This design was run with a modified .lib file in place of the original IHP SG13G2 PDK's. Gate delays, capacitances and power were changed (see the excerpt below), so these are not the results of the original IHP SG13G2. The PDK's .lef, .gds and wire RC files are unchanged.

$ cat config.mk
export PLATFORM = ihp-sg13g2
export DESIGN_NAME = alu_seq_flat
export DESIGN_NICKNAME = d
export VERILOG_FILES = /design/src/rtl/alu_seq_if.sv /design/src/rtl/alu_seq.sv /design/src/flat_wrapper.sv
export SDC_FILE = /design/constraint.sdc
export NUM_CORES = 1
export LEC_CHECK = 0
export BUFFER_PORTS_ARGS = -buffer_cell sg13g2_buf_2
export CAP_MARGIN = 10
export CORE_MARGIN = 20
export CORE_UTILIZATION = 30
export DETAILED_ROUTE_END_ITERATION = 10
export LIB_FILES = /design/modified/sg13g2_stdcell_typ_1p20V_25C.lib
export PLACE_DENSITY = 0.52
export SLEW_MARGIN = 20
export SYNTH_ARGS = -nofsm -noshare
export SYNTH_HDL_FRONTEND = slang
export SYNTH_SLANG_ARGS = --single-unit
$ cat constraint.sdc
create_clock -name clk -period 6.5 [get_ports clk]
set_input_delay 0.975 -clock clk [delete_from_list [all_inputs] [get_ports clk]]
set_output_delay 0.975 -clock clk [all_outputs]
set_load 0.03 [all_outputs]
$ cat src/rtl/alu_seq_if.sv
// rtl/alu_seq_if.sv - operand/result handshake bundle for alu_seq
interface alu_seq_if #(
  parameter int ALU_WIDTH     = 8,
  parameter int OP_CODE_WIDTH = 4
);
  logic                     in_valid;
  logic                     in_ready;
  logic [ALU_WIDTH-1:0]     in_a;
  logic [ALU_WIDTH-1:0]     in_b;
  logic [OP_CODE_WIDTH-1:0] opcode;
  logic                     out_valid;
  logic                     out_ready;
  logic [ALU_WIDTH-1:0]     alu_out;
  logic                     carry_out;
  logic                     a_is_zero;
  logic                     busy;

  modport master (
    output in_valid, in_a, in_b, opcode, out_ready,
    input  in_ready, out_valid, alu_out, carry_out, a_is_zero, busy
  );

  modport slave (
    input  in_valid, in_a, in_b, opcode, out_ready,
    output in_ready, out_valid, alu_out, carry_out, a_is_zero, busy
  );
endinterface

$ cat src/rtl/alu_seq.sv
// rtl/alu_seq.sv - handshaked ALU with registered result and iterative shift-add multiply
module alu_seq #(
  parameter int ALU_WIDTH     = 8,
  parameter int OP_CODE_WIDTH = 4
) (
  input  logic       clk,
  input  logic       rst_n,
  alu_seq_if.slave   bus
);
  localparam int SHW = $clog2(ALU_WIDTH);
  localparam int CW  = SHW + 1;
  localparam int W2  = 2 * ALU_WIDTH;

  localparam logic [3:0] OP_ADD = 4'd2;
  localparam logic [3:0] OP_AND = 4'd3;
  localparam logic [3:0] OP_XOR = 4'd4;
  localparam logic [3:0] OP_PSB = 4'd5;
  localparam logic [3:0] OP_SUB = 4'd8;
  localparam logic [3:0] OP_OR  = 4'd9;
  localparam logic [3:0] OP_SHL = 4'd10;
  localparam logic [3:0] OP_SHR = 4'd11;
  localparam logic [3:0] OP_MUL = 4'd12;

  typedef enum logic [1:0] {S_IDLE, S_MUL, S_DONE} state_t;

  state_t               state_q, state_d;
  logic [W2-1:0]        acc_q, acc_d;
  logic [W2-1:0]        mcand_q, mcand_d;
  logic [ALU_WIDTH-1:0] mplier_q, mplier_d;
  logic [CW-1:0]        cnt_q, cnt_d;
  logic                 maz_q, maz_d;
  logic [ALU_WIDTH-1:0] res_q, res_d;
  logic                 carry_q, carry_d;
  logic                 az_q, az_d;
  logic                 ov_q, ov_d;

  logic [3:0]           op4;
  logic [ALU_WIDTH:0]   sum, diff;
  logic [SHW-1:0]       sh_amt;
  logic [ALU_WIDTH-1:0] sc_res;
  logic                 sc_carry;
  logic                 free;
  logic                 in_ready;

  assign op4    = bus.opcode[3:0];
  assign sh_amt = bus.in_b[SHW-1:0];

  // Single-cycle datapath; unlisted codes fall back to the legacy pass-A.
  always_comb begin
    sum      = {1'b0, bus.in_a} + {1'b0, bus.in_b};
    diff     = {1'b0, bus.in_a} - {1'b0, bus.in_b};
    sc_res   = bus.in_a;
    sc_carry = 1'b0;
    case (op4)
      OP_ADD: begin sc_res = sum[ALU_WIDTH-1:0];  sc_carry = sum[ALU_WIDTH];  end
      OP_SUB: begin sc_res = diff[ALU_WIDTH-1:0]; sc_carry = diff[ALU_WIDTH]; end
      OP_AND: sc_res = bus.in_a & bus.in_b;
      OP_XOR: sc_res = bus.in_a ^ bus.in_b;
      OP_OR:  sc_res = bus.in_a | bus.in_b;
      OP_PSB: sc_res = bus.in_b;
      OP_SHL: sc_res = bus.in_a << sh_amt;
      OP_SHR: sc_res = bus.in_a >> sh_amt;
      default: sc_res = bus.in_a;
    endcase
  end

  always_comb begin
    state_d  = state_q;
    acc_d    = acc_q;
    mcand_d  = mcand_q;
    mplier_d = mplier_q;
    cnt_d    = cnt_q;
    maz_d    = maz_q;
    res_d    = res_q;
    carry_d  = carry_q;
    az_d     = az_q;
    ov_d     = ov_q;
    in_ready = 1'b0;
    free     = !ov_q || bus.out_ready;

    if (ov_q && bus.out_ready) begin
      ov_d = 1'b0;
    end

    case (state_q)
      S_IDLE: begin
        in_ready = free;
        if (bus.in_valid && free) begin
          if (op4 == OP_MUL) begin
            mcand_d  = {{ALU_WIDTH{1'b0}}, bus.in_a};
            mplier_d = bus.in_b;
            acc_d    = '0;
            cnt_d    = '0;
            maz_d    = (bus.in_a == '0);
            state_d  = S_MUL;
          end else begin
            res_d   = sc_res;
            carry_d = sc_carry;
            az_d    = (bus.in_a == '0);
            ov_d    = 1'b1;
          end
        end
      end
      S_MUL: begin
        if (mplier_q[0]) begin
          acc_d = acc_q + mcand_q;
        end
        mcand_d  = mcand_q << 1;
        mplier_d = mplier_q >> 1;
        cnt_d    = cnt_q + CW'(1);
        if (cnt_q == CW'(ALU_WIDTH - 1)) begin
          state_d = S_DONE;
        end
      end
      S_DONE: begin
        if (free) begin
          res_d   = acc_q[ALU_WIDTH-1:0];
          carry_d = |acc_q[W2-1:ALU_WIDTH];
          az_d    = maz_q;
          ov_d    = 1'b1;
          state_d = S_IDLE;
        end
      end
      default: state_d = S_IDLE;
    endcase
  end

  always_ff @(posedge clk) begin
    if (!rst_n) begin
      state_q  <= S_IDLE;
      acc_q    <= '0;
      mcand_q  <= '0;
      mplier_q <= '0;
      cnt_q    <= '0;
      maz_q    <= 1'b0;
      res_q    <= '0;
      carry_q  <= 1'b0;
      az_q     <= 1'b0;
      ov_q     <= 1'b0;
    end else begin
      state_q  <= state_d;
      acc_q    <= acc_d;
      mcand_q  <= mcand_d;
      mplier_q <= mplier_d;
      cnt_q    <= cnt_d;
      maz_q    <= maz_d;
      res_q    <= res_d;
      carry_q  <= carry_d;
      az_q     <= az_d;
      ov_q     <= ov_d;
    end
  end

  assign bus.in_ready  = in_ready;
  assign bus.out_valid = ov_q;
  assign bus.alu_out   = res_q;
  assign bus.carry_out = carry_q;
  assign bus.a_is_zero = az_q;
  assign bus.busy      = (state_q != S_IDLE);
endmodule

$ cat src/flat_wrapper.sv
// flat-port wrapper written by rule: the top's interface ports become plain ports
module alu_seq_flat 
#(
  parameter int ALU_WIDTH     = 8,
  parameter int OP_CODE_WIDTH = 4
)
  (clk, rst_n, bus_in_valid, bus_in_a, bus_in_b, bus_opcode, bus_out_ready, bus_in_ready, bus_out_valid, bus_alu_out, bus_carry_out, bus_a_is_zero, bus_busy);
  alu_seq_if #(.ALU_WIDTH(ALU_WIDTH), .OP_CODE_WIDTH(OP_CODE_WIDTH)) bus_i ();
  input  logic clk;
  input  logic rst_n;
  input wire logic [$bits(bus_i.in_valid)-1:0] bus_in_valid;
  input wire logic [$bits(bus_i.in_a)-1:0] bus_in_a;
  input wire logic [$bits(bus_i.in_b)-1:0] bus_in_b;
  input wire logic [$bits(bus_i.opcode)-1:0] bus_opcode;
  input wire logic [$bits(bus_i.out_ready)-1:0] bus_out_ready;
  output wire logic [$bits(bus_i.in_ready)-1:0] bus_in_ready;
  output wire logic [$bits(bus_i.out_valid)-1:0] bus_out_valid;
  output wire logic [$bits(bus_i.alu_out)-1:0] bus_alu_out;
  output wire logic [$bits(bus_i.carry_out)-1:0] bus_carry_out;
  output wire logic [$bits(bus_i.a_is_zero)-1:0] bus_a_is_zero;
  output wire logic [$bits(bus_i.busy)-1:0] bus_busy;
  assign bus_i.in_valid = bus_in_valid;
  assign bus_i.in_a = bus_in_a;
  assign bus_i.in_b = bus_in_b;
  assign bus_i.opcode = bus_opcode;
  assign bus_i.out_ready = bus_out_ready;
  assign bus_in_ready = bus_i.in_ready;
  assign bus_out_valid = bus_i.out_valid;
  assign bus_alu_out = bus_i.alu_out;
  assign bus_carry_out = bus_i.carry_out;
  assign bus_a_is_zero = bus_i.a_is_zero;
  assign bus_busy = bus_i.busy;
  alu_seq #(.ALU_WIDTH(ALU_WIDTH), .OP_CODE_WIDTH(OP_CODE_WIDTH)) u_core (.clk(clk), .rst_n(rst_n), .bus(bus_i));
endmodule
$ cat ihp-sg13g2_excerpts/config.mk
# Excerpt of ihp-sg13g2/config.mk
# A value set with ?= is a default, which the design's own settings replace.
export DONT_USE_CELLS += \
sg13g2_lgcp_1 \
sg13g2_sighold \
sg13g2_slgcp_1 \
sg13g2_dfrbp_2
export MIN_ROUTING_LAYER    ?= Metal2
export MAX_ROUTING_LAYER    ?= Metal5
$ cat ihp-sg13g2_excerpts/tech.lef
# Excerpt of ihp-sg13g2/lef/sg13g2_tech.lef
LAYER Metal2
  TYPE ROUTING ;
  DIRECTION VERTICAL ;
  PITCH 0.48 ;
  WIDTH 0.20 ;
END Metal2
LAYER Metal3
  TYPE ROUTING ;
  DIRECTION HORIZONTAL ;
  PITCH 0.42 ;
  WIDTH 0.20 ;
END Metal3
LAYER Metal4
  TYPE ROUTING ;
  DIRECTION VERTICAL ;
  PITCH 0.48 ;
  WIDTH 0.20 ;
END Metal4
LAYER Metal5
  TYPE ROUTING ;
  DIRECTION HORIZONTAL ;
  PITCH 0.42 ;
  WIDTH 0.20 ;
END Metal5
# Excerpt of ihp-sg13g2/lef/sg13g2_stdcell.lef
SITE CoreSite
  CLASS CORE ;
  SIZE 0.48 BY 3.78 ;
END CoreSite
$ cat ihp-sg13g2_excerpts/setRC.tcl
# Excerpt of ihp-sg13g2/setRC.tcl
# Resistance in kohm and capacitance in pF, per um of wire. Final timing uses extracted values instead.
set_layer_rc -layer Metal2 -resistance 2.53519E-03 -capacitance 1.69121E-04
set_layer_rc -layer Metal3 -resistance 1.54329E-03 -capacitance 1.82832E-04
set_layer_rc -layer Metal4 -resistance 6.31424E-04 -capacitance 1.66454E-04
set_layer_rc -layer Metal5 -resistance 6.84051E-04 -capacitance 8.57431E-05
set_wire_rc -signal -resistance 2.07259E-03 -capacitance 1.73072E-04
set_wire_rc -clock -resistance 2.48603E-03 -capacitance 1.44812E-04
$ cat ihp-sg13g2_excerpts/modified/cells.lib
/* modified .lib (not the original values) */
/* Excerpt of the modified library that the flow read. Cells: for some kinds of gate, the type with
   the most instances after synthesis of the first run. Some cells of the worst setup path after
   layout of the first run are included. Some of that path's arcs have their delay table, with only
   the index points near the path's slews and loads. Of an arc's conditions, only those that set its
   delay on the path are kept. Further tables are examples, with their first few index points only.
   Other cells, attributes and tables are omitted. */
/* /design/modified/sg13g2_stdcell_typ_1p20V_25C.lib (modified) */
library (sg13g2_stdcell_typ_1p20V_25C) {
  delay_model : table_lookup;
  capacitive_load_unit (1,pf);
  leakage_power_unit : "1pW";
  time_unit : "1ns";
  voltage_unit : "1V";
  input_threshold_pct_fall : 50;
  input_threshold_pct_rise : 50;
  nom_voltage : 1.2;
  output_threshold_pct_fall : 50;
  output_threshold_pct_rise : 50;
  slew_lower_threshold_pct_fall : 20;
  slew_lower_threshold_pct_rise : 20;
  slew_upper_threshold_pct_fall : 80;
  slew_upper_threshold_pct_rise : 80;
  power_lut_template (POWER_7x7ds1) {
    variable_1 : input_transition_time;
    variable_2 : total_output_net_capacitance;
  }
  lu_table_template (TIMING_DELAY_7x7ds1) {
    variable_1 : input_net_transition;
    variable_2 : total_output_net_capacitance;
  }
  power_lut_template (passive_POWER_7x1ds1) {
    variable_1 : input_transition_time;
  }
  cell (sg13g2_a21oi_1) {
    area : 9.072;
    cell_leakage_power : 81.2787;
    pin (Y) {
      direction : "output";
      function : "!((A1*A2)+B1)";
      internal_power () {
        related_pin : "B1";
        rise_power (POWER_7x7ds1) {
          index_1 ("0.0186, 0.0966");
          index_2 ("0.001, 0.0234");
          values ( \
            "0.00313079, 0.00375545", \
            "0.0030478, 0.00340801" \
          );
        }
      }
    }
    pin (A1) {
      direction : "input";
      capacitance : 0.00355643;
    }
    pin (A2) {
      direction : "input";
      capacitance : 0.0035984;
    }
    pin (B1) {
      direction : "input";
      capacitance : 0.00339638;
    }
  }
  cell (sg13g2_a221oi_1) {
    area : 14.5152;
    pin (Y) {
      direction : "output";
      function : "!((A1*A2)+(B1*B2)+C1)";
      timing () {
        related_pin : "B2";
        timing_sense : negative_unate;
        timing_type : combinational;
        when : "(A1 * !A2 * B1 * !C1)";
        cell_rise (TIMING_DELAY_7x7ds1) {
          index_1 ("0.0966, 0.174");
          index_2 ("0.001, 0.0234");
          values ( \
            "0.155344, 0.384853", \
            "0.179537, 0.415349" \
          );
        }
      }
    }
    pin (A1) {
      direction : "input";
      capacitance : 0.00350053;
    }
    pin (A2) {
      direction : "input";
      capacitance : 0.00354291;
    }
    pin (B1) {
      direction : "input";
      capacitance : 0.00345095;
    }
    pin (B2) {
      direction : "input";
      capacitance : 0.0035643;
    }
    pin (C1) {
      direction : "input";
      capacitance : 0.00336996;
    }
  }
  cell (sg13g2_and2_1) {
    area : 9.072;
    cell_leakage_power : 176.141;
    pin (X) {
      direction : "output";
      function : "(A*B)";
      timing () {
        related_pin : "A";
        timing_sense : positive_unate;
        timing_type : combinational;
        cell_rise (TIMING_DELAY_7x7ds1) {
          index_1 ("0.0186, 0.0966");
          index_2 ("0.001, 0.0234, 0.039");
          values ( \
            "0.0649715, 0.13238, 0.175209", \
            "0.0965175, 0.16488, 0.207635" \
          );
        }
      }
    }
    pin (A) {
      direction : "input";
      capacitance : 0.00246628;
    }
    pin (B) {
      direction : "input";
      capacitance : 0.00246004;
    }
  }
  cell (sg13g2_buf_1) {
    area : 7.2576;
    cell_leakage_power : 93.7694;
    pin (X) {
      direction : "output";
      function : "A";
    }
    pin (A) {
      direction : "input";
      capacitance : 0.00251236;
    }
  }
  cell (sg13g2_buf_2) {
    area : 9.072;
    pin (X) {
      direction : "output";
      function : "A";
      timing () {
        related_pin : "A";
        timing_sense : positive_unate;
        timing_type : combinational;
        cell_rise (TIMING_DELAY_7x7ds1) {
          index_1 ("0.0186, 0.0966");
          index_2 ("0.001, 0.0468, 0.078");
          values ( \
            "0.0706461, 0.159015, 0.214158", \
            "0.117821, 0.207551, 0.262634" \
          );
        }
      }
    }
    pin (A) {
      direction : "input";
      capacitance : 0.00290738;
    }
  }
  cell (sg13g2_dfrbpq_1) {
    area : 48.9888;
    cell_leakage_power : 740.248;
    pin (Q) {
      direction : "output";
      function : "IQ";
      timing () {
        related_pin : "CLK";
        timing_sense : non_unate;
        timing_type : rising_edge;
        cell_rise (TIMING_DELAY_7x7ds1) {
          index_1 ("0.0186, 0.0966");
          index_2 ("0.001, 0.0234, 0.039");
          values ( \
            "0.167254, 0.237065, 0.283413", \
            "0.207455, 0.277881, 0.324353" \
          );
        }
      }
    }
    pin (CLK) {
      direction : "input";
      capacitance : 0.00382216;
      internal_power () {
        rise_power (passive_POWER_7x1ds1) {
          index_1 ("0.0186, 0.0966");
          values ( \
            "0.0132562, 0.0127926" \
          );
        }
      }
    }
    pin (D) {
      direction : "input";
      capacitance : 0.00195908;
    }
    pin (RESET_B) {
      direction : "input";
      capacitance : 0.00701959;
    }
    ff (IQ,IQN) {
      clear : "RESET_B'";
      clocked_on : "CLK";
      next_state : "D";
    }
  }
  cell (sg13g2_inv_1) {
    area : 5.4432;
    cell_leakage_power : 57.3329;
    pin (Y) {
      direction : "output";
      function : "!(A)";
      timing () {
        related_pin : "A";
        timing_sense : negative_unate;
        timing_type : combinational;
        cell_rise (TIMING_DELAY_7x7ds1) {
          index_1 ("0.0186, 0.0966");
          index_2 ("0.001, 0.0234, 0.039");
          values ( \
            "0.034343, 0.141778, 0.213989", \
            "0.0665218, 0.212723, 0.287811" \
          );
        }
      }
    }
    pin (A) {
      direction : "input";
      capacitance : 0.0031542;
    }
  }
  cell (sg13g2_mux2_1) {
    area : 18.144;
    cell_leakage_power : 209.388;
    pin (X) {
      direction : "output";
      function : "(!S*A0)+(S*A1)";
      timing () {
        related_pin : "A0";
        timing_sense : positive_unate;
        timing_type : combinational;
        cell_rise (TIMING_DELAY_7x7ds1) {
          index_1 ("0.0186, 0.0966");
          index_2 ("0.001, 0.0234");
          values ( \
            "0.115866, 0.219437", \
            "0.16795, 0.272008" \
          );
        }
      }
    }
    pin (A0) {
      direction : "input";
      capacitance : 0.0035591;
    }
    pin (A1) {
      direction : "input";
      capacitance : 0.0036923;
    }
    pin (S) {
      direction : "input";
      capacitance : 0.0064644;
    }
  }
  cell (sg13g2_nand2_1) {
    area : 7.2576;
    cell_leakage_power : 55.247;
    pin (Y) {
      direction : "output";
      function : "!(A*B)";
    }
    pin (A) {
      direction : "input";
      capacitance : 0.0031168;
    }
    pin (B) {
      direction : "input";
      capacitance : 0.00321637;
    }
  }
  cell (sg13g2_nand2b_1) {
    area : 9.072;
    pin (Y) {
      direction : "output";
      function : "!(!A_N*B)";
      timing () {
        related_pin : "A_N";
        timing_sense : positive_unate;
        timing_type : combinational;
        cell_rise (TIMING_DELAY_7x7ds1) {
          index_1 ("0.0966, 0.174");
          index_2 ("0.001, 0.0234");
          values ( \
            "0.0837323, 0.148455", \
            "0.104345, 0.169661" \
          );
        }
      }
    }
    pin (A_N) {
      direction : "input";
      capacitance : 0.00242155;
    }
    pin (B) {
      direction : "input";
      capacitance : 0.0032674;
    }
  }
  cell (sg13g2_nor2_1) {
    area : 7.2576;
    cell_leakage_power : 67.9973;
    pin (Y) {
      direction : "output";
      function : "!(A+B)";
      timing () {
        related_pin : "A";
        timing_sense : negative_unate;
        timing_type : combinational;
        cell_fall (TIMING_DELAY_7x7ds1) {
          index_1 ("0.174, 0.3294");
          index_2 ("0.001, 0.0234, 0.039");
          values ( \
            "0.107086, 0.255418, 0.325302", \
            "0.139572, 0.3414, 0.43039" \
          );
        }
      }
      internal_power () {
        related_pin : "B";
        rise_power (POWER_7x7ds1) {
          index_1 ("0.0186, 0.0966");
          index_2 ("0.001, 0.0234, 0.039");
          values ( \
            "0.0027482, 0.00326222, 0.00326531", \
            "0.00264557, 0.00295059, 0.00299429" \
          );
        }
      }
    }
    pin (A) {
      direction : "input";
      capacitance : 0.00370963;
    }
    pin (B) {
      direction : "input";
      capacitance : 0.00356125;
    }
  }
  cell (sg13g2_o21ai_1) {
    area : 9.072;
    cell_leakage_power : 113.976;
    pin (Y) {
      direction : "output";
      function : "!((A1+A2)*B1)";
      timing () {
        related_pin : "A1";
        timing_sense : negative_unate;
        timing_type : combinational;
        cell_rise (TIMING_DELAY_7x7ds1) {
          index_1 ("0.174, 0.3294");
          index_2 ("0.001, 0.0234");
          values ( \
            "0.184492, 0.459699", \
            "0.227092, 0.541924" \
          );
        }
      }
    }
    pin (A1) {
      direction : "input";
      capacitance : 0.0034727;
    }
    pin (A2) {
      direction : "input";
      capacitance : 0.00344082;
    }
    pin (B1) {
      direction : "input";
      capacitance : 0.00330592;
    }
  }
  cell (sg13g2_or2_1) {
    area : 9.072;
    cell_leakage_power : 148.215;
    pin (X) {
      direction : "output";
      function : "(A+B)";
      timing () {
        related_pin : "A";
        timing_sense : positive_unate;
        timing_type : combinational;
        cell_rise (TIMING_DELAY_7x7ds1) {
          index_1 ("0.0186, 0.0966, 0.174");
          index_2 ("0.001, 0.0234");
          values ( \
            "0.0563667, 0.122341", \
            "0.0935304, 0.160028", \
            "0.117497, 0.184864" \
          );
        }
      }
    }
    pin (A) {
      direction : "input";
      capacitance : 0.00244406;
    }
    pin (B) {
      direction : "input";
      capacitance : 0.00227415;
    }
  }
  cell (sg13g2_tiehi) {
    area : 7.2576;
    cell_leakage_power : 57.4854;
    pin (L_HI) {
      direction : "output";
      function : "1";
    }
  }
  cell (sg13g2_xnor2_1) {
    area : 14.5152;
    cell_leakage_power : 253.197;
    pin (Y) {
      direction : "output";
      function : "!(A^B)";
      timing () {
        related_pin : "A";
        timing_sense : non_unate;
        timing_type : combinational;
        cell_rise (TIMING_DELAY_7x7ds1) {
          index_1 ("0.0186, 0.0966, 0.174, 0.3294");
          index_2 ("0.001, 0.0234");
          values ( \
            "0.0794183, 0.272166", \
            "0.119629, 0.319131", \
            "0.144609, 0.359696", \
            "0.177945, 0.431448" \
          );
        }
      }
    }
    pin (A) {
      direction : "input";
      capacitance : 0.00573423;
    }
    pin (B) {
      direction : "input";
      capacitance : 0.00519008;
    }
  }
}
Results with the modified .lib:
Word-level counts from Yosys, hierarchy flattened
Index checks and enable logic that the tools add are counted.
Cells by class
  add/subtract/negate cells: 4
  eq/ne operators: 18
  shift operators: 2
  muxes and demuxes: 38
  bitwise operators: 3
  reductions and logical operators: 15
Operators with widths (number)
  $mux 16: 5
  $pmux 16 s2: 2
  $pmux 8 s8: 1
  $mux 8: 5
  $pmux 8 s2: 2
  $eq 4x4->1 const B: 5
  $add 16x16->16: 1
  $eq 4x3->1 const B: 3
  $reduce_and 4->1: 3
  $mux 1: 11
  $ne 2x1->1 const B: 5
  $add 8x8->9: 1
  $sub 8x8->9: 1
  $and 8x8->8: 1
  $eq 4x2->1 const B: 2
  $logic_not 8->1: 1
  $mux 2: 4
  $mux 4: 2
  $or 8x8->8: 1
  $pmux 1 s2: 4
  $pmux 4 s2: 1
  $reduce_or 8->1: 1
  $shl 8x3->8: 1
  $shr 8x3->8: 1
  other kinds (12): 16
Word-level totals
  bits in registers: 58
  input port bits: 24
  output and inout port bits: 13
  word-level logic and storage cells: 90

Logic depth before layout (Yosys ltp)
Gate-level depths: netlist of the first run.
  word-level depth: 5
  depth in mapped cells: 13
  gate-level depth less buffers: 11

Worst setup path before layout of the first run
No wires, ideal clock.
  path type: in2reg
  from: in bus_in_b[0]
  to: reg u_core.res_q[6] (netlist: u_core.bus.alu_out[6])
  setup time: 0.154 ns
  arrival: 2.838 ns
  required time: 6.346 ns
  slack: 3.507 ns
  stages on the path: 11
  buffers on the path: 1
  path through: buf_8 > a21o_1 > a221oi_1 > o21ai_1 > a221oi_1 > o21ai_1 > a21oi_1 > xnor2_1 > o21ai_1 > a21oi_1 > o21ai_1
Between the ends
  longest elaborated chain between the ends: 5
  elaborated cells between the ends (all ways): 8
  those cells by class: add/sub (2); shift (2); mux (4)
Ends and longest elaborated chain
  start: declaration: RTL line flat_wrapper.sv:13  | input wire logic [$bits(bus_i.in_b)-1:0] bus_in_b;
  $sub 8x8->9, or another cell as far along: RTL line alu_seq.sv:51  | diff = {1'b0, bus.in_a} - {1'b0, bus.in_b};
  $pmux 8 s8 (*): RTL line alu_seq.sv:54  | case (op4)
  $mux 8 (*): RTL line alu_seq.sv:89  | if (op4 == OP_MUL) begin
  $mux 8 (*): RTL line alu_seq.sv:88  | if (bus.in_valid && free) begin
  $pmux 8 s2 (*): RTL line alu_seq.sv:85  | case (state_q)
  end signal: assignment: RTL line alu_seq.sv:147  | res_q <= res_d;
  end: declaration: RTL line alu_seq.sv:32  | logic [ALU_WIDTH-1:0] res_q, res_d;
Every way passes the cells marked *; elsewhere a longest branch is shown, timed or not. The select of a mux whose other input is x is not followed.
A chain may end at the register's enable or synchronous reset.

Worst setup path in the final report of the first run
  from: in bus_in_a[1]
  to: reg u_core.res_q[6] (netlist: u_core.bus.alu_out[6])
Between the ends
  longest elaborated chain between the ends: 5
  elaborated cells between the ends (all ways): 8
  those cells by class: add/sub (2); shift (2); mux (4)
Ends and longest elaborated chain
  start: declaration: RTL line flat_wrapper.sv:12  | input wire logic [$bits(bus_i.in_a)-1:0] bus_in_a;
  $sub 8x8->9, or another cell as far along: RTL line alu_seq.sv:51
  $pmux 8 s8 (*): RTL line alu_seq.sv:54
  $mux 8 (*): RTL line alu_seq.sv:89
  $mux 8 (*): RTL line alu_seq.sv:88
  $pmux 8 s2 (*): RTL line alu_seq.sv:85
Marks and branches as above.

Use of the excerpt's cells after synthesis of the first run
Cells by type
  nor2_1: number 113, area 820.1 um^2
  a21oi_1: number 93, area 843.7 um^2
  nand2_1: number 78, area 566.1 um^2
  o21ai_1: number 73, area 662.3 um^2
  dfrbpq_1: number 58, area 2841.4 um^2
  buf_1: number 48, area 348.4 um^2
  inv_1: number 28, area 152.4 um^2
  xnor2_1: number 20, area 290.3 um^2
  and2_1: number 17, area 154.2 um^2
  a221oi_1: number 15, area 217.7 um^2
  buf_2: number 14, area 127.0 um^2
  nand2b_1: number 13, area 117.9 um^2
  or2_1: number 7, area 63.5 um^2
  mux2_1: number 3, area 54.4 um^2
  tiehi: number 1, area 7.3 um^2
  other types (18): number 173, area 1980.1 um^2
  all cells: number 754, area 9246.7 um^2

Slew, load and delay along the final worst setup path of the first run
With extracted wires. A load is pins plus wire; the timer also models wire resistance, so a delay can differ from the table's value at that load.
Start of the path
  path type: in2reg
  arrival at the input port: 0.9750 ns
Arc by arc
  buf_2: timing arc A -> X, edges rise -> rise, input wire delay 0.0000 ns, input transition 0.0001 ns, output load 0.0416 pF, cell delay 0.1367 ns
  buf_1: timing arc A -> X, edges rise -> rise, input wire delay 0.0012 ns, input transition 0.1175 ns, output load 0.0295 pF, cell delay 0.2167 ns
  nand2b_1: timing arc A_N -> Y, edges rise -> rise, input wire delay 0.0001 ns, input transition 0.1592 ns, output load 0.0081 pF, cell delay 0.1212 ns
  nor2_1: timing arc B -> Y, edges rise -> fall, input wire delay 0.0000 ns, input transition 0.0535 ns, output load 0.0126 pF, cell delay 0.1029 ns
  nor3_1: timing arc B -> Y, edges fall -> rise, input wire delay 0.0000 ns, input transition 0.1025 ns, output load 0.0051 pF, cell delay 0.2173 ns
  o21ai_1: timing arc A2 -> Y, edges rise -> fall, input wire delay 0.0000 ns, input transition 0.1843 ns, output load 0.0238 pF, cell delay 0.3279 ns
  o21ai_1: timing arc A2 -> Y, edges fall -> rise, input wire delay 0.0006 ns, input transition 0.2614 ns, output load 0.0120 pF, cell delay 0.3611 ns
  nand3_1: timing arc B -> Y, edges rise -> fall, input wire delay 0.0001 ns, input transition 0.3000 ns, output load 0.0086 pF, cell delay 0.1739 ns
  a221oi_1: timing arc B2 -> Y, edges fall -> rise, input wire delay 0.0001 ns, input transition 0.1218 ns, output load 0.0101 pF, cell delay 0.2574 ns
  nor2_1: timing arc A -> Y, edges rise -> fall, input wire delay 0.0001 ns, input transition 0.2272 ns, output load 0.0063 pF, cell delay 0.1573 ns
  xnor2_1: timing arc A -> Y, edges fall -> rise, input wire delay 0.0000 ns, input transition 0.1047 ns, output load 0.0062 pF, cell delay 0.1690 ns
  a21oi_1: timing arc A2 -> Y, edges rise -> fall, input wire delay 0.0001 ns, input transition 0.1632 ns, output load 0.0057 pF, cell delay 0.1288 ns
  o21ai_1: timing arc A1 -> Y, edges fall -> rise, input wire delay 0.0000 ns, input transition 0.2025 ns, output load 0.0027 pF, cell delay 0.2132 ns
At the end point
  arrival: 3.5607 ns
  required time: 6.7520 ns
  slack: 3.1913 ns

Results with the modified .lib:
==> impl_metrics.csv, run 1 <==
group,metric,value,unit
run_status,status,"finished, violations left",
run_status,violations,"max-fanout violations",
die,ios,37,
synth,synthTopCellsByArea,"dfrbpq_1 31%, a21oi_1 9.1%, nor2_1 8.9%, o21ai_1 7.2%, nand2_1 6.1%",
drt,drt-initial-drc-count,247,
place,dp_slack,2.83,ns
layout,layoutNonFillerInstCount,855,
layout,areaGrowthSynthToFinish,14.4,%
clocking,clock-root-buffer,"buf_8",
critical_path,cp-end-kind,"register",
hold_path,hold_path_startpoint,"u_core.mplier_q[7]",
synth,synthCells,754,
grt,grt_max_degree,17,
die,tap_cells,0,
sta,fanout_violations,1,
sta,final-setup-viol-count,0,
drt,vias,5384,
hold_path,hold_depth,2,
clocking,hold_buffers,0,
critical_path,cp.arrival,3.56,ns
layout,nNetsFinal,875,
power_and_ir_drop,pwr_density_cell,119,mW/mm²
critical_path,critical_path_class,"in -> reg",
synth,yosysWarnings,1,
sta,report.final.slew_viol_count,0,
place,hpwl,17.3,mm
sta,fmax,0.302,GHz
clocking,cts_sinks,58,
grt,grtUsageTotal,6.55,%
sta,setup_tns,0,ns
die,initial_core_util,31.0,%
layout,final_layout_size_suffix_gt1_share,7.25,%
drt,totalWireLength,22.4,mm
die,design.core.area,0.0298,mm²
synth,syn_area_per_cell,12.3,µm²
die,die_y,216,µm
synth,netlist.area_leader.share,30.7,%
sta,hold_viol,0,
synth,seq_area_frac_synth,30.7,%
drt,vias_per_cell,6.30,
die,rows,45,
critical_path,critPathMaxFanout,7,
critical_path,r2r_end,"u_core.acc_q[13]",
grt,grt_overflow,0,
clocking,cts_setup_buffers,0,
sta,grt_setup_unrepaired,"no",
drt,antenna_left,0,
grt,grt_pass1_wl,34.6,mm
synth,syn-cell-area,0.00925,mm²
sta,slew_headroom,60.8,%
job,maxCapViolations,0,
drt,dr.pass1.iters,4,
hold_path,hold_path_class,"reg -> reg",
clocking,clk_pin_slew,0.04,ns
drt,drc_errors,0,
hold_path,worstHoldEndpoint,"u_core.mplier_q[7]",
drt,avgRoutedWirePerCell,26.2,µm
grt,antenna_found_initial,0,
critical_path,worstRegToRegCells,11,
place,gp_congestion,0.495,
clocking,htree_num_levels,4,
clocking,cts.path.max_buffers,2,
die,die-area,0.0465,mm²
clocking,clk_latency,0.41,ns
place,dp_cells,832,
clocking,cts-resized-gates,0,
place,port-buffer-count,36,
sta,worst_slack,3.19,ns
layout,final_area,0.0106,mm²
critical_path,cp_data_required_time,6.75,ns
critical_path,worstReg2RegStart,"u_core.mcand_q[1]",
layout,final_util,35.5,%
power_and_ir_drop,p_leak,1220,nW
grt,grt_pass1_vias,5339,
critical_path,cp-start-kind,"input pin",
synth,ys_ff_latch,58,
sta,worst_clock_skew,0.0104,ns
die,chipWidth,216,µm
layout,n_antenna_cell,0,
clocking,cts_tree,"done",
clocking,cts_buffers,17,
sta,worst_slew_pin_slew,0.983,ns
critical_path,reg2reg_slack,3.75,ns
synth,synth_cell_types,33,
power_and_ir_drop,ir_worst_vdd,1920,µV
synth,yosysTopAreaCell,"dfrbpq_1",
place,place_area,0.00975,mm²
sta,finalCritPeriodShare,50.9,%
sta,fin_crit,3.31,ns
## synthesized netlist by cell type
cell type    n
nor2_1     113
nor3_1      16
buf_8        4
and4_1       5
tiehi        1
mux2_1       3
nor2b_1     19
nand2b_1    13
o21ai_1     73
nand4_1     10
a22oi_1     33
or4_1        2
nand2_1     78
buf_2       14
and3_1       5
or2_1        7
buf_4        6
nor3_2       1
inv_2        1
xnor2_1     20
dfrbpq_1    58
a21oi_1     93
xor2_1       8
a221oi_1    15
a21oi_2      1
inv_1       28
buf_1       48
a21o_1      15
nand3_1     25
mux4_1       1
or3_1        6
nor4_1      15
and2_1      17
## critical path, stage by stage
cell	delay (ns)
buf_2	0.14
buf_1	0.22
nand2b_1	0.12
nor2_1	0.10
nor3_1	0.22
o21ai_1	0.33
o21ai_1	0.36
nand3_1	0.17
a221oi_1	0.26
nor2_1	0.16
xnor2_1	0.17
a21oi_1	0.13
o21ai_1	0.21
## stage by stage
stage / hold WS [ns] / power, W
6_report: 0.339 / 0.00126
5_1_grt: 0.356 / 0.00130
4_1_cts: 0.341 / 0.00127
3_5_place_dp: 0.329 / 0.000729
3_3_place_gp: 0.318 / 0.000731
2_1_floorplan: 0.300 / 0.000695
## how the worst max path moves through the flow
stage	start	end	slack, ns
after global routing	bus_in_a[1]	u_core.bus.alu_out[7]	2.98
after floorplan	bus_in_b[0]	u_core.bus.alu_out[6]	3.51
after detailed placement	bus_in_a[1]	u_core.bus.alu_out[7]	2.83
after CTS	bus_in_a[1]	u_core.bus.alu_out[6]	3.27
final	bus_in_a[1]	u_core.bus.alu_out[6]	3.19
after global placement	bus_in_a[1]	u_core.bus.alu_out[7]	2.86
## cells in the final DEF, fill, tap and decap left out, drive strengths merged
cell type  count
a21o          15
a21oi         94
a221oi        15
a22oi         33
and2          17
and3           5
and4           5
buf          116
dfrbpq        58
inv           29
mux2           3
mux4           1
nand2         78
nand2b        13
nand3         25
nand4         10
nor2         113
nor2b         19
nor3          17
nor4          15
o21ai         73
or2            7
or3            6
or4            2
tiehi         58
xnor2         20
xor2           8
## cells by family after synthesis
logic type	count (synthesis)	share of synthesized area, %
xor+xnor	28	4.40
flops	58	30.7
compound gates	230	24.7
buf+inv	101	8.83
simple gates	332	30.2
mux	4	1.00
other cells	1	0.0785
## sequential cells by signal, indices dropped and copies added, names as in the netlist
| name | cells |
|---|---|
| u_core.mcand_q | 16 |
| u_core.acc_q | 16 |
| u_core.maz_q | 1 |
| u_core.state_q | 2 |
| u_core.bus.alu_out | 8 |
| u_core.mplier_q | 8 |
| u_core.bus.a_is_zero | 1 |
| u_core.bus.out_valid | 1 |
| u_core.cnt_q | 4 |
| u_core.bus.carry_out | 1 |
## where the power goes
group,internal (W),total [W],switching (W)
clock,0.000374,0.000541,0.000166
combinational,0.0000447,0.000130,0.0000854
sequential,0.000589,0.000594,0.00000411
total,0.00101,0.00126,0.000255
## area by class of cell
type / instances / area, µm²
timing repair buffer: 93 / 740
fill: 2020 / 19200
inverter: 29 / 160
sequential: 58 / 2840
multi-input combinational: 594 / 5580
tie: 58 / 421
clock buffer: 23 / 836
## layer usage
layer	global-route usage [%]	vias up	wire length (µm)
Metal1	-	2796	-
Metal2	14.6	2491	10700
Metal3	11.7	95	11200
Metal4	0.125	2	512
Metal5	0	-	26
No activity file was read; power rests on OpenSTA's default activity.
==> inputs of run 2 (changes only) <==
--- a/config.mk
+++ b/config.mk
@@ -5,6 +5,7 @@
 export SDC_FILE = /design/constraint.sdc
 export NUM_CORES = 1
 export LEC_CHECK = 0
+export ABC_AREA = 1
 export BUFFER_PORTS_ARGS = -buffer_cell sg13g2_buf_2
 export CAP_MARGIN = 10
 export CORE_MARGIN = 20
==> constraint.sdc (replaced) <==
create_clock -name clk -period 3.25 [get_ports clk]
set_input_delay 0.4875 -clock clk [delete_from_list [all_inputs] [get_ports clk]]
set_output_delay 0.4875 -clock clk [all_outputs]
set_load 0.03 [all_outputs]
Results with the modified .lib:
==> impl_metrics.csv, run 2 <==
group,metric,value,unit
die,die-area,0.0431,mm²
clocking,cts_setup_buffers,0,
place,hpwl,16.0,mm
sta,slew_headroom,76.2,%
synth,synthCells,707,
sta,report.final.slew_viol_count,0,
critical_path,critPathMaxFanout,6,
layout,areaGrowthSynthToFinish,18.6,%
drt,antenna_left,0,
layout,nNetsFinal,851,
die,ios,37,
synth,synth_most_common_cell,"nand2_1",
power_and_ir_drop,p_leak,1090,nW
grt,grt_pass1_vias,5036,
clocking,clock-root-buffer,"buf_8",
hold_path,hold_depth,2,
sta,fin_crit,2.27,ns
synth,yosysWarnings,1,
layout,final_area,0.00998,mm²
place,port-buffer-count,36,
synth,ys_ff_latch,58,
sta,worst_slew_pin_slew,0.597,ns
critical_path,critical_path_class,"in -> reg",
die,die_y,207,µm
layout,largest_registers,"u_core.acc_q: 16 flops, u_core.mcand_q: 16 flops",
critical_path,cpPeakStageDelay,0.31,ns
power_and_ir_drop,pwr_density_cell,249,mW/mm²
hold_path,hold_path_class,"reg -> reg",
clocking,cts.path.max_buffers,2,
power_and_ir_drop,totalPowerFinal,0.00249,W
synth,netlist.area_leader.share,33.8,%
synth,syn_area_per_cell,11.9,µm²
hold_path,hold_path_startpoint,"u_core.bus.alu_out[4]",
drt,drc_errors,0,
synth,syn-cell-area,0.00842,mm²
layout,multi_input_area,0.00474,mm²
clocking,htree_num_levels,4,
layout,fillerInstances,1835,
grt,antenna_found_initial,0,
synth,seq_area_frac_synth,33.8,%
run_status,violations,"max-fanout violations",
critical_path,cp-start-kind,"input pin",
critical_path,cp_data_required_time,3.49,ns
sta,grt_setup_unrepaired,"no",
critical_path,cp.arrival,2.51,ns
die,initial_core_util,31.0,%
die,tap_cells,0,
sta,hold_viol,0,
place,gp_congestion,0.501,
layout,seq_area,0.00284,mm²
critical_path,cp_cell_sequence,"buf_2 > nor2_1 > nand3_1 > nand2_1 > nand3_1 > inv_2 > o21ai_1 > inv_2 > a21oi_1 > nor3_1",
grt,grtUsageTotal,6.36,%
synth,synthTopCellsByArea,"dfrbpq_1 34%, nand2_1 11%, a21oi_1 10%, o21ai_1 6.3%, nand3_1 5.9%",
die,design.core.area,0.0272,mm²
critical_path,worstReg2RegStart,"u_core.bus.out_valid",
grt,grt_pass1_wl,31.5,mm
job,maxCapViolations,0,
synth,synthFlopType,"dfrbpq_1",
sta,fanout_violations,1,
drt,dr.pass1.iters,4,
sta,worst_clock_skew,0.00862,ns
clocking,clk_pin_slew,0.04,ns
sta,setup_tns,0,ns
power_and_ir_drop,ir_worst_vdd,5290,µV
clocking,cts-resized-gates,0,
layout,mostFrequentLayoutCells,"127 x nand2_1, 94 x a21oi_1, 80 x inv_1",
critical_path,cpMaxStageDelayCell,"nand3_1",
grt,grt_max_degree,17,
clocking,clk_latency,0.40,ns
critical_path,crit_start,"bus_opcode[1]",
synth,synth_cell_types,34,
grt,grt_overflow,0,
clocking,cts_tree,"done",
synth,yosysTopAreaCell,"dfrbpq_1",
die,chipWidth,207,µm
sta,fmax,0.441,GHz
run_status,status,"finished, violations left",
die,rows,43,
critical_path,worstRegToRegCells,9,
clocking,cts_buffers,17,
critical_path,reg2reg_slack,1.08,ns
clocking,cts_sinks,58,
place,place_area,0.00914,mm²
clocking,hold_buffers,0,
critical_path,cp-end-kind,"register",
layout,mostFrequentLayoutCell,"nand2_1",
drt,avgRoutedWirePerCell,23.8,µm
sta,hold_slack,0.341,ns
critical_path,r2r_end,"u_core.acc_q[0]",
synth,synth_commonest_cells,"127 x nand2_1, 94 x a21oi_1, 80 x inv_1",
drt,totalWireLength,19.8,mm
drt,vias_per_cell,5.90,
sta,finalCritPeriodShare,69.8,%
layout,final_layout_size_suffix_gt1_share,11.2,%
hold_path,worstHoldEndpoint,"u_core.bus.alu_out[4]",
layout,n_antenna_cell,0,
drt,drt-initial-drc-count,245,
sta,final-setup-viol-count,0,
drt,vias,4899,
[run 2: worst max-delay path by stage]
stage / end / slack (ns) / cells after the start
floorplan: u_core.bus.alu_out[7] / 1.13 / 17
global placement: u_core.acc_q[0] / 0.61 / 10
detailed placement: u_core.acc_q[0] / 0.56 / 10
CTS: u_core.acc_q[0] / 0.96 / 11
global route: u_core.acc_q[0] / 0.71 / 11
finish: u_core.acc_q[0] / 0.98 / 10
[run 2: report_power, final]
group	switching (W)	internal, W
logic	0.000156	0.0000725
registers	0.00000833	0.00118
clock network	0.000321	0.000747
total	0.000485	0.00200
[run 2: area by class of cell]
class	instances	share of cell area, %
clock buffers	23	8.38
inverters	89	5.40
multi-input cells	529	47.5
flip-flops and latches	58	28.5
tie cells	58	4.22
repair buffers	74	6.04
[run 2: critical path: cells and delay by family]
kind	cells	cell delay, ns
AOI/OAI and AO/OA	2	0.41
buffers and inverters	3	0.57
and+or+nand+nor	5	1.03
[run 2: through the flow]
step | util [%] | setup slack [ns] | cells
6_report | 36.7 | 0.980 | 831
5_1_grt | 36.7 | 0.706 | 831
4_1_cts | 36.7 | 0.964 | 831
3_5_place_dp | 33.7 | 0.558 | 808
3_3_place_gp | 33.7 | 0.608 | 808
2_1_floorplan | - | 1.13 | 764
[run 2: routing by layer]
layer   share of wire (%)  up-vias  track usage (%)  wire length, µm
Metal5                  0        -                0                0
Metal4                2.7        0            0.135              533
Metal3                 49       83             11.1             9610
Metal2                 49     2231             14.6             9640
Metal1                  -     2585                -                -
[run 2: cells by family (layout without fill, tap and decap cells)]
kind of cell	count (synthesis)	count (layout)	synth area share [%]
AND/OR/NAND/NOR	336	336	33.6
buffers and inverters	119	186	9.85
flip-flops	58	58	33.8
AO/OA/AOI/OAI	185	185	21.3
other	1	58	0.0863
XOR/XNOR	8	8	1.38
==> inputs of run 3 (changes only) <==
==> constraint.sdc (replaced) <==
create_clock -name clk -period 2.25 [get_ports clk]
set_input_delay 0.3375 -clock clk [delete_from_list [all_inputs] [get_ports clk]]
set_output_delay 0.3375 -clock clk [all_outputs]
set_load 0.03 [all_outputs]
Results with the modified .lib:
==> impl_metrics.csv, run 3 (same netlist as run 2, synthesis figures left out) <==
group,metric,value,unit
power_and_ir_drop,p_leak,1070,nW
layout,seq_area,0.00285,mm²
clocking,cts_sinks,58,
layout,largest_registers,"u_core.acc_q: 16 flops, u_core.mcand_q: 16 flops",
grt,grt_max_degree,17,
sta,worst_slew_pin_slew,0.426,ns
grt,grtUsageTotal,6.39,%
job,maxCapViolations,0,
sta,grt_setup_unrepaired,"no",
die,die-area,0.0431,mm²
drt,drc_errors,0,
drt,avgRoutedWirePerCell,22.8,µm
critical_path,cp_data_required_time,2.51,ns
layout,mostFrequentLayoutCell,"nand2_1",
layout,areaGrowthSynthToFinish,24.0,%
drt,drt-metal2-wl,10.1,mm
drt,antenna_left,0,
clocking,cts.path.max_buffers,2,
drt,metal4WireLength,609,µm
drt,totalWireLength,20.2,mm
drt,vias_per_cell,5.69,
drt,drt-initial-drc-count,200,
grt,antenna_found_initial,0,
layout,n_antenna_cell,0,
clocking,htree_num_levels,4,
layout,nNetsFinal,906,
drt,vias,5044,
clocking,clk_latency,0.41,ns
place,dp_cells,847,
layout,final_util,38.4,%
sta,finalCritPeriodShare,91.3,%
place,hpwl,16.2,mm
power_and_ir_drop,totalPowerFinal,0.00364,W
sta,fmax,0.487,GHz
sta,fin_crit,2.05,ns
grt,grt_overflow,0,
die,design.core.area,0.0272,mm²
sta,hold_viol,0,
drt,dr.pass1.iters,4,
layout,mostFrequentLayoutCells,"122 x nand2_1, 94 x a21oi_1, 83 x buf_1, 80 x inv_1",
die,chipWidth,207,µm
grt,grt_pass1_vias,5186,
clocking,clk_pin_slew,0.04,ns
critical_path,cp-end-kind,"register",
layout,fillerInstances,1830,
sta,report.final.slew_viol_count,0,
hold_path,hold_path_class,"in -> reg",
place,port-buffer-count,36,
die,rows,43,
run_status,status,"finished, violations left",
die,ios,37,
die,tap_cells,0,
power_and_ir_drop,pwr_density_cell,349,mW/mm²
die,die_y,207,µm
critical_path,cp.arrival,2.31,ns
power_and_ir_drop,ir_worst_vdd,16100,µV
clocking,clock-root-buffer,"buf_8",
sta,final-setup-viol-count,0,
sta,worst_clock_skew,0.0227,ns
layout,layoutNonFillerInstCount,886,
layout,final_area,0.0104,mm²
critical_path,reg2reg_slack,0.20,ns
layout,final_layout_size_suffix_gt1_share,12.9,%
sta,worst_slack,0.195,ns
sta,slew_headroom,83.0,%
die,initial_core_util,31.0,%
place,dp_slack,-0.00477,ns
place,gp_congestion,0.459,
sta,fanout_violations,1,
critical_path,cp-start-kind,"register",
clocking,cts_buffers,17,
grt,grt_pass1_wl,31.6,mm
critical_path,critPathMaxFanout,4,
drt,wl_metal3,9.47,mm
layout,multi_input_area,0.00476,mm²
clocking,cts_tree,"done",
clocking,hold_buffers,0,
place,place_area,0.00945,mm²
critical_path,critical_path_class,"reg -> reg",
run_status,violations,"max-fanout violations",
[run 3: worst max-delay path: stages (launching register included)]
cell and delay, ns:
dfrbpq_2 0.24, xor2_1 0.20, buf_1 0.14, buf_1 0.09, buf_1 0.08, buf_1 0.08, buf_1 0.09, buf_1 0.09
buf_1 0.08, buf_1 0.09, buf_1 0.09, buf_1 0.08, buf_1 0.08, buf_1 0.09, buf_1 0.11, a21oi_1 0.08
o21ai_1 0.08, a21oi_1 0.12
[run 3: per-stage QoR]
stage,hold WS [ns],setup TNS [ns]
4_1_cts,0.211,0
2_1_floorplan,0.317,0
5_1_grt,0.195,0
3_5_place_dp,0.330,-0.00477
3_3_place_gp,0.329,0
6_report,0.200,0
[run 3: area by class of cell]
type	count	area share, %
Timing Repair Buffer	129	9.88
Sequential cell	58	27.3
Tie cell	58	4.03
Multi-Input combinational cell	529	45.6
Inverter	89	5.16
Clock buffer	23	8.02
[run 3: per-layer routing]
metal	global-route usage, %	up-vias	share of wire (%)
Metal5	0	-	0
Metal4	0	0	3.0
Metal3	11.0	97	47
Metal2	14.9	2249	50
Metal1	-	2698	-
[run 3: path summary, 6_finish.rpt]
check / cells after the start / start / end
max: 17 / u_core.acc_q[2] / u_core.acc_q[2]
max reg2reg: 17 / u_core.acc_q[2] / u_core.acc_q[2]
min reg2reg: 2 / u_core.bus.alu_out[2] / u_core.bus.alu_out[2]
min: 3 / bus_in_valid / u_core.bus.out_valid
[run 3: power breakdown]
group	total (W)	internal (W)	switching [W]
Combinational	0.000346	0.000118	0.000228
Clock	0.00157	0.00108	0.000488
Sequential	0.00172	0.00171	0.0000119
[run 3: timing repair]
item / in CTS / in global routing
endpoints found under the hold margin: 0 / 0
gates resized for setup: 0 / 11
setup buffers: 0 / 16
endpoints found under the setup margin: 0 / 3
